<file path="config.mk">
export PLATFORM = ihp-sg13g2
export DESIGN_NAME = double_buffer_ctrl
export DESIGN_NICKNAME = d
export VERILOG_FILES = /design/src/rtl/double_buffer_ctrl.sv
export SDC_FILE = /design/constraint.sdc
export NUM_CORES = 1
export LEC_CHECK = 0
export ABC_AREA = 1
export CELL_PAD_IN_SITES_DETAIL_PLACEMENT = 1
export CELL_PAD_IN_SITES_GLOBAL_PLACEMENT = 1
export CORE_MARGIN = 17
export CORE_UTILIZATION = 30
export CTS_BUF_LIST = sg13g2_buf_8
export DETAILED_ROUTE_END_ITERATION = 7
export DONT_BUFFER_PORTS = 1
export HOLD_SLACK_MARGIN = 0.15
export PLACE_DENSITY = 0.57
export REMOVE_ABC_BUFFERS = 1
export SLEW_MARGIN = 25
export SYNTH_ARGS = -nofsm -noshare
export SYNTH_HDL_FRONTEND = slang
export SYNTH_SLANG_ARGS = --single-unit
</file>
<file path="constraint.sdc">
create_clock -name clk -period 2.9 [get_ports clk]
set_input_delay 0.145 -clock clk [delete_from_list [all_inputs] [get_ports clk]]
set_output_delay 0.145 -clock clk [all_outputs]
set_load 0.02 [all_outputs]
</file>
<file path="src/rtl/double_buffer_ctrl.sv">
// ---------------------------------------------------------------------------
// double_buffer_ctrl
//
// Control for a two-bank ping-pong buffer. The producer fills the write bank
// one beat per cycle. When that bank is full and the read bank has been
// drained, the banks swap. The read side then streams the frame out through
// a valid/ready interface. The buffer memory lives outside this block; it has
// a 1-cycle read latency and holds rdata while ren is low.
//
// Ports
//   clk           rising-edge clock
//   rst_n         asynchronous active-low reset
//   in_valid      producer has a beat to write
//   in_ready      write bank can accept a beat
//   wen, wadr     buffer write strobe / address
//   ren, radr     buffer read strobe / address
//   switch_banks  1-cycle bank-swap pulse to the buffer
//   out_valid     buffer rdata holds a beat for the consumer
//   out_ready     consumer accepts the presented beat
//   out_last      presented beat is the last of its frame
//   frames_done   count of fully drained frames (wraps at 2^16)
// ---------------------------------------------------------------------------
module double_buffer_ctrl #(
   parameter int                       BANK_ADDR_WIDTH = 7,
   parameter logic [BANK_ADDR_WIDTH:0] BANK_DEPTH      = (BANK_ADDR_WIDTH+1)'(128)
) (
   input  logic                       clk,
   input  logic                       rst_n,
   input  logic                       in_valid,
   output logic                       in_ready,
   output logic                       out_valid,
   input  logic                       out_ready,
   output logic                       out_last,
   output logic                       wen,
   output logic [BANK_ADDR_WIDTH-1:0] wadr,
   output logic                       ren,
   output logic [BANK_ADDR_WIDTH-1:0] radr,
   output logic                       switch_banks,
   output logic [15:0]                frames_done
);

   localparam logic [BANK_ADDR_WIDTH:0] LAST_CNT = BANK_DEPTH - 1'b1;

   logic [BANK_ADDR_WIDTH:0] wcnt;
   logic [BANK_ADDR_WIDTH:0] rcnt;
   logic                     wfull;
   logic                     rbusy;
   logic                     out_hs;
   logic                     last_hs;

   assign in_ready     = !wfull;
   assign wen          = in_valid && in_ready;
   assign wadr         = wcnt[BANK_ADDR_WIDTH-1:0];

   // Swap only when a full frame is waiting and the reader is idle. Both
   // terms are registers, and the swap clears wfull, so this is a single-cycle
   // pulse. It cannot coincide with wen (wfull blocks writes) or with ren
   // (ren needs rbusy).
   assign switch_banks = wfull && !rbusy;

   // A new read is issued when the output register is empty or being emptied
   // this cycle, so one beat per cycle streams while out_ready stays high.
   assign ren          = rbusy && (rcnt < BANK_DEPTH) && (!out_valid || out_ready);
   assign radr         = rcnt[BANK_ADDR_WIDTH-1:0];

   // The presented beat comes from the most recent read, at address rcnt-1.
   // rcnt therefore reaches BANK_DEPTH exactly when the last beat is presented.
   assign out_last     = out_valid && rbusy && (rcnt == BANK_DEPTH);

   assign out_hs       = out_valid && out_ready;
   assign last_hs      = out_hs && out_last;

   always_ff @(posedge clk or negedge rst_n) begin
      if (!rst_n) begin
         wcnt        <= '0;
         wfull       <= 1'b0;
         rcnt        <= '0;
         rbusy       <= 1'b0;
         out_valid   <= 1'b0;
         frames_done <= '0;
      end else begin
         // write side
         if (wen) begin
            if (wcnt == LAST_CNT) begin
               wcnt  <= '0;
               wfull <= 1'b1;
            end else begin
               wcnt  <= wcnt + 1'b1;
            end
         end else if (switch_banks) begin
            wfull <= 1'b0;
         end

         // read side: the swap and last-beat handshake are mutually exclusive,
         // because last_hs needs rbusy=1 and the swap needs rbusy=0
         if (switch_banks) begin
            rbusy <= 1'b1;
            rcnt  <= '0;
         end else begin
            if (ren)
               rcnt <= rcnt + 1'b1;
            if (last_hs)
               rbusy <= 1'b0;
         end

         // output register
         if (ren)
            out_valid <= 1'b1;
         else if (out_hs)
            out_valid <= 1'b0;

         if (last_hs)
            frames_done <= frames_done + 16'd1;
      end
   end

endmodule

</file>
==> results of run 1 <==
[per-stage QoR]
stage	power [mW]	hold WS (ns)	setup slack (ns)	cell area, µm²
floorplan	0.6390	0.2265	1.536	2841
global placement	0.6389	0.2304	1.261	2849
detailed placement	0.6389	0.2321	1.203	2849
CTS	1.019	0.1754	1.201	3137
global route	1.045	0.1811	1.027	3173
finish	1.011	0.1789	1.232	3173
[critical path, delay by kind of cell, from the launching register on]
kind,cells,cell delay [ns]
flops,1,0.29
buf+inv,1,0.05
simple gates,10,1.22
[area by class of cell]
class	instances	area share, %
Clock buffer	9	6.690
Sequential cell	35	54.03
Clock inverter	5	0.8576
Inverter	27	4.803
Multi-Input combinational cell	97	30.70
Timing Repair Buffer	9	2.916
[logic make-up (layout without fill, tap and decap cells)]
| family | after synthesis | after routing | synth area share [%] |
|---|---|---|---|
| simple gates | 70 | 70 | 21.45 |
| flops | 35 | 35 | 58.26 |
| buf+inv | 41 | 50 | 8.631 |
| compound gates | 9 | 9 | 2.774 |
| xor+xnor | 18 | 18 | 8.878 |
[path summary, 6_finish.rpt]
kind	depth (start not counted)	slack [ns]	endpoint
max	11	1.23	frames_done[14]$_DFFE_PN0P_
min	3	0.18	frames_done[6]$_DFFE_PN0P_
max reg2reg	11	1.23	frames_done[14]$_DFFE_PN0P_
min reg2reg	2	0.27	wcnt[7]$_DFFE_PN0P_
max in group asynchronous	3	1.85	wcnt[5]$_DFFE_PN0P_
min in group asynchronous	1	0.50	frames_done[8]$_DFFE_PN0P_
[cell usage after synthesis (all sizes together)]
library cell	n	share of area, %
or4	1	0.49
xor2	4	2.0
nand3	6	1.8
o21ai	6	1.8
inv	27	5.2
nand2	21	5.5
buf	14	3.5
nor4	1	0.37
nand4	2	0.74
nor2	17	4.7
dfrbpq	35	58
and2	1	0.31
nor2b	8	2.7
nor3	13	4.7
a21oi	3	0.92
xnor2	14	6.9
[metal layers]
layer   track usage, %  share of wire [%]
Metal5               0                  0
Metal2           10.85                 53
Metal3           6.739                 47
Metal4               0               0.58
[registers in the layout, summed over array words and instances, names as in the netlist]
name and cells:
frames_done 16, out_valid 1, rcnt 8, rbusy 1, wcnt 8, wfull 1
[power breakdown]
group / switching [mW] / internal [mW]
clock network: 0.135 / 0.232
logic: 0.00725 / 0.00324
registers: 0.0000000000000000999 / 0.633
total: 0.142 / 0.869
[what timing repair did]
| item | 4_1_cts | 5_1_grt |
|---|---|---|
| setup buffers | 0 | 0 |
| hold buffers | 3 | 0 |
| resized for setup | 0 | 0 |
| hold endpoints to repair | 37 | 0 |
==> impl_metrics.yaml, run 1 <==
outcome:
  status: "complete, no violations"
finish:
  fillerInstances: 660
  layout_common_cells: "dfrbpq_1 (35), inv_1 (31), nand2_1 (18)"
  finalNonFillerCells: 182
  final_common_cell: "dfrbpq_1"
  fin_util_pct: 34.13
  multi_input_area_um2: 974.3
  final_layout_size_suffix_gt1_share_pct: 12.09
  area_growth_pct: 7.830
  regArea_mm2: 0.001715
  layout.nets: 183
  antenna_cells: 0
timing:
  worst_pin_slew_ns: 0.5069
  period_needed_ns: 1.668
  relSlewSlack_pct: 79.78
  slew_viol_final: 0
  max_freq_mhz: 599.5
  drv_fanout: 0
  finClkSkew_ns: 0.002167
  setup_viol: 0
  fin_tns_setup_ns: 0
  rsz0062_at_grt: "false"
  finalHoldViolations: 0
  post-route-period-util_pct: 57.52
cts:
  insertion_delay_ns: 0.17
  clk_pin_slew_ns: 0.03
  cts_sinks: 35
  cts-root-buf: "buf_8"
  cts_tree: "done"
  cts_max_path_buffers: 2
  h-tree-depth: 3
  cts_made_buffers: 9
die:
  ios: 40
  core_mm2: 0.009299
  taps: 0
  initial_utilization_pct: 31.65
  die_area_mm2: 0.01770
  die_w_um: 133.0
  std_cell_rows: 25
  die_h_um: 133.0
placed_design:
  hpwlAfterDp_um: 3704
  place_inst: 160
  gp_congestion: 0.5024
  port_buffers: 0
worst_setup_path:
  cp_data_required_time_ns: 2.95
  slowest_stage: "dfrbpq_1"
  r2r-start: "out_valid$_DFFE_PN0P_"
  cpPeakStageDelay_ns: 0.29
  cp_data_arrival_time_ns: 1.72
  path_cells: "nand2_2 > inv_1 > nand2_2 > nor2_2 > nand3_1 > nor3_2 > nand4_1 > nor3_2 > nand2_1 > nand2_1 > nand2_1"
  setup.worst_path.class: "reg2reg"
  crit_path_start_kind: "register"
  critPathMaxFanout: 5
  cpMostUsedCell: "nand2_1"
  critical_path.endpoint_type: "register"
  cp-startpoint: "out_valid$_DFFE_PN0P_"
route:
  drc_errors: 0
  wirelength_um: 5039
  vias: 1061
  drtIter0Drc: 61
  wl_metal2_um: 2653
  drt_first_pass_iters: 5
  viasPerCell: 5.830
  avgRoutedWirePerCell_um: 27.69
  detail-route-antenna-nets: 0
  route.metal3.wl_um: 2355
  wl_metal4_um: 29
yosys:
  ys_warn_count: 1
  synth_seq_cells: 35
  synthCells: 173
  avgSynthCellArea_um2: 17.01
  synth.yosys.seq_area_share_pct: 58.26
  ys_types: 21
  syn_area_mm2: 0.002943
pwr:
  leakage_nw: 380.0
  irDropWorstVdd_v: 0.001050
  powerDensity_mw_per_mm2: 318.7
grt:
  antenna_found_initial: 0
  grt_overflow: 0
  first_global_vias: 1116
  grt_max_degree: 36
  grtUsageTotal_pct: 4.276
  grt_pass1_wl_um: 7941
min_path:
  hold_path.class: "in2reg"
  holdCritStartpoint: "out_ready"
flow_run:
  maxCapViolCount: 0
(Power assumes the default switching activity.)
==> run 2: changes to the inputs <==
PLACE_DENSITY = 0.59   (was 0.57)
clock period = 1.4 ns   (was 2.9 ns; I/O delays follow)
==> run 2 against run 1 <==
Sequential share of layout area is 3.8 points lower. Clock skew hardly changed. Power is 110% higher. Routed wire length is 7.3% higher. Sequential power is 110% higher. Flip-flop and latch count stayed put. Critical path depth stayed put. First-iteration DRC count is 39% higher. Largest cell class unchanged. Highest routed layer unchanged.
==> impl_metrics.yaml, run 2 (same netlist as run 1, synthesis figures left out) <==
timing:
  finalHoldViolations: 0
  post-route-period-util_pct: 95.16
  slew_viol_final: 0
  finClkSkew_ns: 0.002180
  max_freq_mhz: 750.6
  rsz0062_at_grt: "true"
  drv_fanout: 0
  relSlewSlack_pct: 90.33
  finalWorstSetupSlack_ns: 0.06775
  hold_slack_ns: 0.1733
  setup_viol: 0
  worst_pin_slew_ns: 0.2424
  period_needed_ns: 1.332
route:
  detail-route-antenna-nets: 0
  drtIter0Drc: 85
  drt_first_pass_iters: 4
  vias: 1157
  wirelength_um: 5409
  viasPerCell: 5.510
  avgRoutedWirePerCell_um: 25.76
  drc_errors: 0
worst_setup_path:
  critical_path.endpoint_type: "register"
  cp_data_required_time_ns: 1.45
  cpPeakStageDelay_ns: 0.20
  r2r-start: "out_valid$_DFFE_PN0P_"
  cp-startpoint: "out_valid$_DFFE_PN0P_"
  r2r_cells: 11
  cpMostUsedCell: "nand2_1"
  setup.worst_path.class: "reg2reg"
  critPathMaxFanout: 4
  slowest_stage: "dfrbpq_2"
  ff2ff_setup_slack_ns: 0.07
  crit_path_start_kind: "register"
  path_cells: "nand2_2 > inv_1 > nand2_2 > nor2_2 > nand3_1 > nor3_2 > nand4_1 > nor3_2 > nand2_1 > nand2_1 > nand2_1"
  cp_data_arrival_time_ns: 1.38
  reg2reg_to: "frames_done[14]$_DFFE_PN0P_"
flow_run:
  maxCapViolCount: 0
cts:
  cts_tree: "done"
  cts_max_path_buffers: 2
  h-tree-depth: 3
  cts_sinks: 35
  cts-root-buf: "buf_8"
  insertion_delay_ns: 0.17
  cts_made_buffers: 9
  clk_pin_slew_ns: 0.03
pwr:
  leakage_nw: 364.2
  irDropWorstVdd_v: 0.002374
  p_total_mw: 2.103
  powerDensity_mw_per_mm2: 613.5
die:
  die_w_um: 133.0
  ios: 40
  core_mm2: 0.009299
  die_h_um: 133.0
  taps: 0
  initial_utilization_pct: 31.65
  std_cell_rows: 25
  die_area_mm2: 0.01770
finish:
  fin_util_pct: 36.86
  largest_reg_flops: 16
  layout.nets: 211
  layout_common_cells: "buf_1 (33), dfrbpq_1 (32), inv_1 (31)"
  area_growth_pct: 16.46
  final_common_cell: "buf_1"
  final_layout_size_suffix_gt1_share_pct: 15.71
  largestRegisters: "frames_done: 16 flops, rcnt: 8 flops, wcnt: 8 flops"
  top_register: "frames_done"
  antenna_cells: 0
outcome:
  status: "complete, no violations"
grt:
  first_global_vias: 1213
  antenna_found_initial: 0
  grtUsageTotal_pct: 4.350
  grt_pass1_wl_um: 8064
  grt_max_degree: 36
  grt_overflow: 0
placed_design:
  gp_congestion: 0.4913
  place_ws_ns: 0.02478
  port_buffers: 0
  hpwlAfterDp_um: 3896
min_path:
  hold_depth: 5
  whs_endpoint: "rcnt[0]$_DFFE_PN0P_"
  holdCritStartpoint: "out_ready"
  hold_path.class: "in2reg"
-- run 2: worst max-delay path: cells and delay by family, from the launching register on --
family / cells / cell delay [ns]
flops: 1 / 0.20
buf+inv: 1 / 0.04
simple gates: 10 / 0.96
-- run 2: report_power, final --
part	total, mW	switching (mW)	internal, mW
combinational	0.0226	0.0154	0.00714
clock	0.768	0.286	0.482
sequential	1.31	0.0000000000000000988	1.31
total	2.10	0.301	1.80
-- run 2: what timing repair did --
action | CTS | global route
setup endpoints to repair | 0 | 9
setup buffers | 0 | 6
endpoints found under the hold margin | 39 | 0
hold buffers | 3 | 0
resized for setup | 0 | 10
-- run 2: layout make-up --
class                      count  area [µm²]
multi-input combinational     97        1018
timing repair buffer          37       297.6
inverter                      27       152.4
sequential                    35        1720
fill                         654        5871
clock inverter                 5       27.22
clock buffer                   9       212.3
-- run 2: worst max-delay path by stage --
stage / end / slack (ns) / depth (start not counted)
global placement: frames_done[15]$_DFFE_PN0P_ / 0.07 / 10
finish: frames_done[14]$_DFFE_PN0P_ / 0.07 / 11
floorplan: frames_done[15]$_DFFE_PN0P_ / 0.04 / 10
detailed placement: frames_done[14]$_DFFE_PN0P_ / 0.02 / 11
CTS: frames_done[14]$_DFFE_PN0P_ / 0.03 / 11
global route: frames_done[14]$_DFFE_PN0P_ / -0.06 / 11
-- run 2: through the flow --
| stage | area [µm²] | cells | TNS, ns |
|---|---|---|---|
| after floorplan | 2841 | 159 | 0 |
| after global placement | 3003 | 181 | 0 |
| after detailed placement | 3003 | 181 | 0 |
| after CTS | 3291 | 198 | 0 |
| after global routing | 3427 | 210 | -0.1802 |
| final | 3427 | 210 | 0 |
-- run 2: metal layers --
metal / wire length (µm) / vias up / track usage, %
Metal4: 49 / 0 / 0
Metal2: 2774 / 517 / 9.949
Metal1: - / 632 / -
Metal3: 2585 / 8 / 7.685
Metal5: 0 / - / 0
==> run 3: changes to the inputs <==
ABC_AREA = unset   (was 1)
PLACE_DENSITY = 0.58   (was 0.59)
==> run 3 against run 2 <==
Maximum frequency up 5.8%. Global-route usage is 0.18 points higher. Clock power about the same. Core utilization decreased by 2.3 points. Sequential power is 36% higher. Flip-flop and latch count stayed put. Hold slack improved by 0.058 ns. Setup slack gained 0.073 ns. Synthesized area increased by 4.1%. Combinational power rose to 18 times the previous value. Non-clock buffer count is 6 lower. Largest cell class unchanged.
==> impl_metrics.yaml, run 3 <==
cts:
  cts_max_path_buffers: 2
  cts_tree: "done"
  cts-root-buf: "buf_8"
  h-tree-depth: 3
  clk_pin_slew_ns: 0.03
  postCtsResizedCells: 0
  cts_sinks: 35
  cts_made_buffers: 9
  insertion_delay_ns: 0.17
finish:
  fin_area_mm2: 0.003411
  antenna_cells: 0
  multi_input_area_mm2: 0.001141
  area_growth_pct: 11.31
  fillerInstances: 705
  fin_util_pct: 34.60
  top_register: "frames_done"
  largest_reg_flops: 16
  largestRegisters: "frames_done: 16 flops, rcnt: 8 flops, wcnt: 8 flops"
  layout_common_cells: "dfrbpq_1 (35), buf_1 (26), xor2_1 (16)"
  regArea_mm2: 0.001715
  final_layout_size_suffix_gt1_share_pct: 6.633
  final_common_cell: "dfrbpq_1"
  layout.nets: 197
timing:
  max_freq_mhz: 793.8
  period_needed_ns: 1.260
  rsz0062_at_grt: "false"
  slew_viol_final: 0
  finalWorstSetupSlack_ns: 0.1403
  drv_fanout: 0
  finalHoldViolations: 0
  post-route-period-util_pct: 89.98
  finClkSkew_ns: 0.003968
  relSlewSlack_pct: 88.18
  worst_pin_slew_ns: 0.2965
  fin_tns_setup_ns: 0
  setup_viol: 0
die:
  core_mm2: 0.009859
  std_cell_rows: 26
  ios: 40
  die_h_um: 135.1
  initial_utilization_pct: 31.08
  die_area_mm2: 0.01824
  die_w_um: 135.1
  taps: 0
route:
  drc_errors: 0
  drt_first_pass_iters: 4
  detail-route-antenna-nets: 0
  vias: 1164
  drtIter0Drc: 60
  viasPerCell: 5.939
  avgRoutedWirePerCell_um: 29.17
  wirelength_um: 5717
yosys:
  ys_types: 20
  synth.yosys.seq_area_share_pct: 55.95
  yosysMostFrequentCell: "dfrbpq_1"
  synth_top_area_cell: "dfrbpq_1"
  syn_area_mm2: 0.003065
  synthCells: 169
  synth.area.top_cells: "dfrbpq_1 (56%), xor2_1 (7.6%), xnor2_1 (6.6%)"
  ys_warn_count: 1
  synth_seq_cells: 35
  synth-main-ff-cell: "dfrbpq_1"
  avgSynthCellArea_um2: 18.13
  ys_top_cells_by_count: "dfrbpq_1 (35), xor2_1 (16), buf_1 (14), nor2_1 (14), xnor2_1 (14)"
  netlist.area_leader.share_pct: 55.95
worst_setup_path:
  critical_path.endpoint_type: "register"
  setup.worst_path.class: "reg2reg"
  cp_data_required_time_ns: 1.44
  ff2ff_setup_slack_ns: 0.14
  slowest_stage: "nor4_1"
  cp-startpoint: "rcnt[2]$_DFFE_PN0P_"
  critPathMaxFanout: 4
  cp_data_arrival_time_ns: 1.30
  r2r-start: "rcnt[2]$_DFFE_PN0P_"
  r2r_cells: 5
  crit_path_start_kind: "register"
  cpPeakStageDelay_ns: 0.28
  path_cells: "buf_1 > nand4_1 > nor4_1 > nand3_1 > a21oi_1"
min_path:
  hold_depth: 4
  hold_path.class: "in2reg"
  holdCritStartpoint: "out_ready"
pwr:
  leakage_nw: 400.6
  irDropWorstVdd_v: 0.002795
  powerDensity_mw_per_mm2: 868.3
grt:
  antenna_found_initial: 0
  first_global_vias: 1259
  grt_pass1_wl_um: 8625
  grtUsageTotal_pct: 4.535
  grt_overflow: 0
  grt_max_degree: 36
placed_design:
  port_buffers: 0
  hpwlAfterDp_um: 4233
  place_area_mm2: 0.003072
  place_ws_ns: 0.1443
  gp_congestion: 0.4590
flow_run:
  maxCapViolCount: 0
outcome:
  status: "complete, no violations"
==> run 3: changes by cell type in the layout (fill, tap and decap cells not counted), sizes merged, moves of 4 or more <==
cell    previous run  this run
inv               32        15
nor2b              8         2
o21ai              6         2
nand2b             0         4
nor4               1         9
buf               43        37
nand2             21        12
nand4              2         8
xor2               4        16
==> run 3: area by class of cell <==
| type | instances | area share, % |
|---|---|---|
| Clock buffer | 9 | 6.223 |
| Multi-Input combinational cell | 106 | 33.46 |
| Clock inverter | 5 | 0.7979 |
| Sequential cell | 35 | 50.27 |
| Inverter | 10 | 1.596 |
| Timing Repair Buffer | 31 | 7.660 |
==> run 3: final timing paths <==
kind	to
worst max-delay path	rcnt[7]$_DFFE_PN0P_
worst min-delay path	rcnt[0]$_DFFE_PN0P_
worst max register to register	rcnt[7]$_DFFE_PN0P_
worst min register to register	wcnt[7]$_DFFE_PN0P_
max in group asynchronous	wcnt[0]$_DFFE_PN0P_
min in group asynchronous	frames_done[7]$_DFFE_PN0P_
==> run 3: timing repair <==
action                     in CTS  in global routing
setup endpoints to repair       0                  1
setup buffers                   0                  1
hold buffers                    3                  0
hold endpoints to repair       38                  0
==> run 3: power by group <==
group | switching (mW) | internal (mW)
logic | 0.252 | 0.164
clock network | 0.286 | 0.482
registers | 0.184 | 1.59
total | 0.721 | 2.24
==> run 3: worst max-delay path: cells and delay by family, from the launching register on <==
family	cells	cell delay (ns)
AO/OA/AOI/OAI	1	0.09
buffers and inverters	1	0.18
flip-flops	1	0.19
AND/OR/NAND/NOR	3	0.66
==> run 3: cell families (layout without fill, tap and decap cells) <==
family,Yosys count,in the layout,synth area share [%]
buffers and inverters,28,55,6.809
and+or+nand+nor,73,73,22.14
xor gates and xnor gates,30,30,14.21
DFF,35,35,55.95
AOI/OAI and AO/OA,3,3,0.8881
==> run 3: through the flow <==
stage	hold WS [ns]	cells	power (mW)
2_1_floorplan	0.1670	151	2.043
3_3_place_gp	0.1829	173	2.176
3_5_place_dp	0.1819	173	2.199
4_1_cts	0.2379	190	2.994
5_1_grt	0.2615	196	3.115
6_report	0.2316	196	2.962
==> run 3: routing by layer <==
| metal | vias up | wire length (µm) | global-route usage [%] |
|---|---|---|---|
| Metal1 | 630 | - | - |
| Metal2 | 529 | 3367 | 12.28 |
| Metal3 | 5 | 2334 | 6.532 |
| Metal4 | 0 | 15 | 0 |
| Metal5 | - | 0 | 0 |
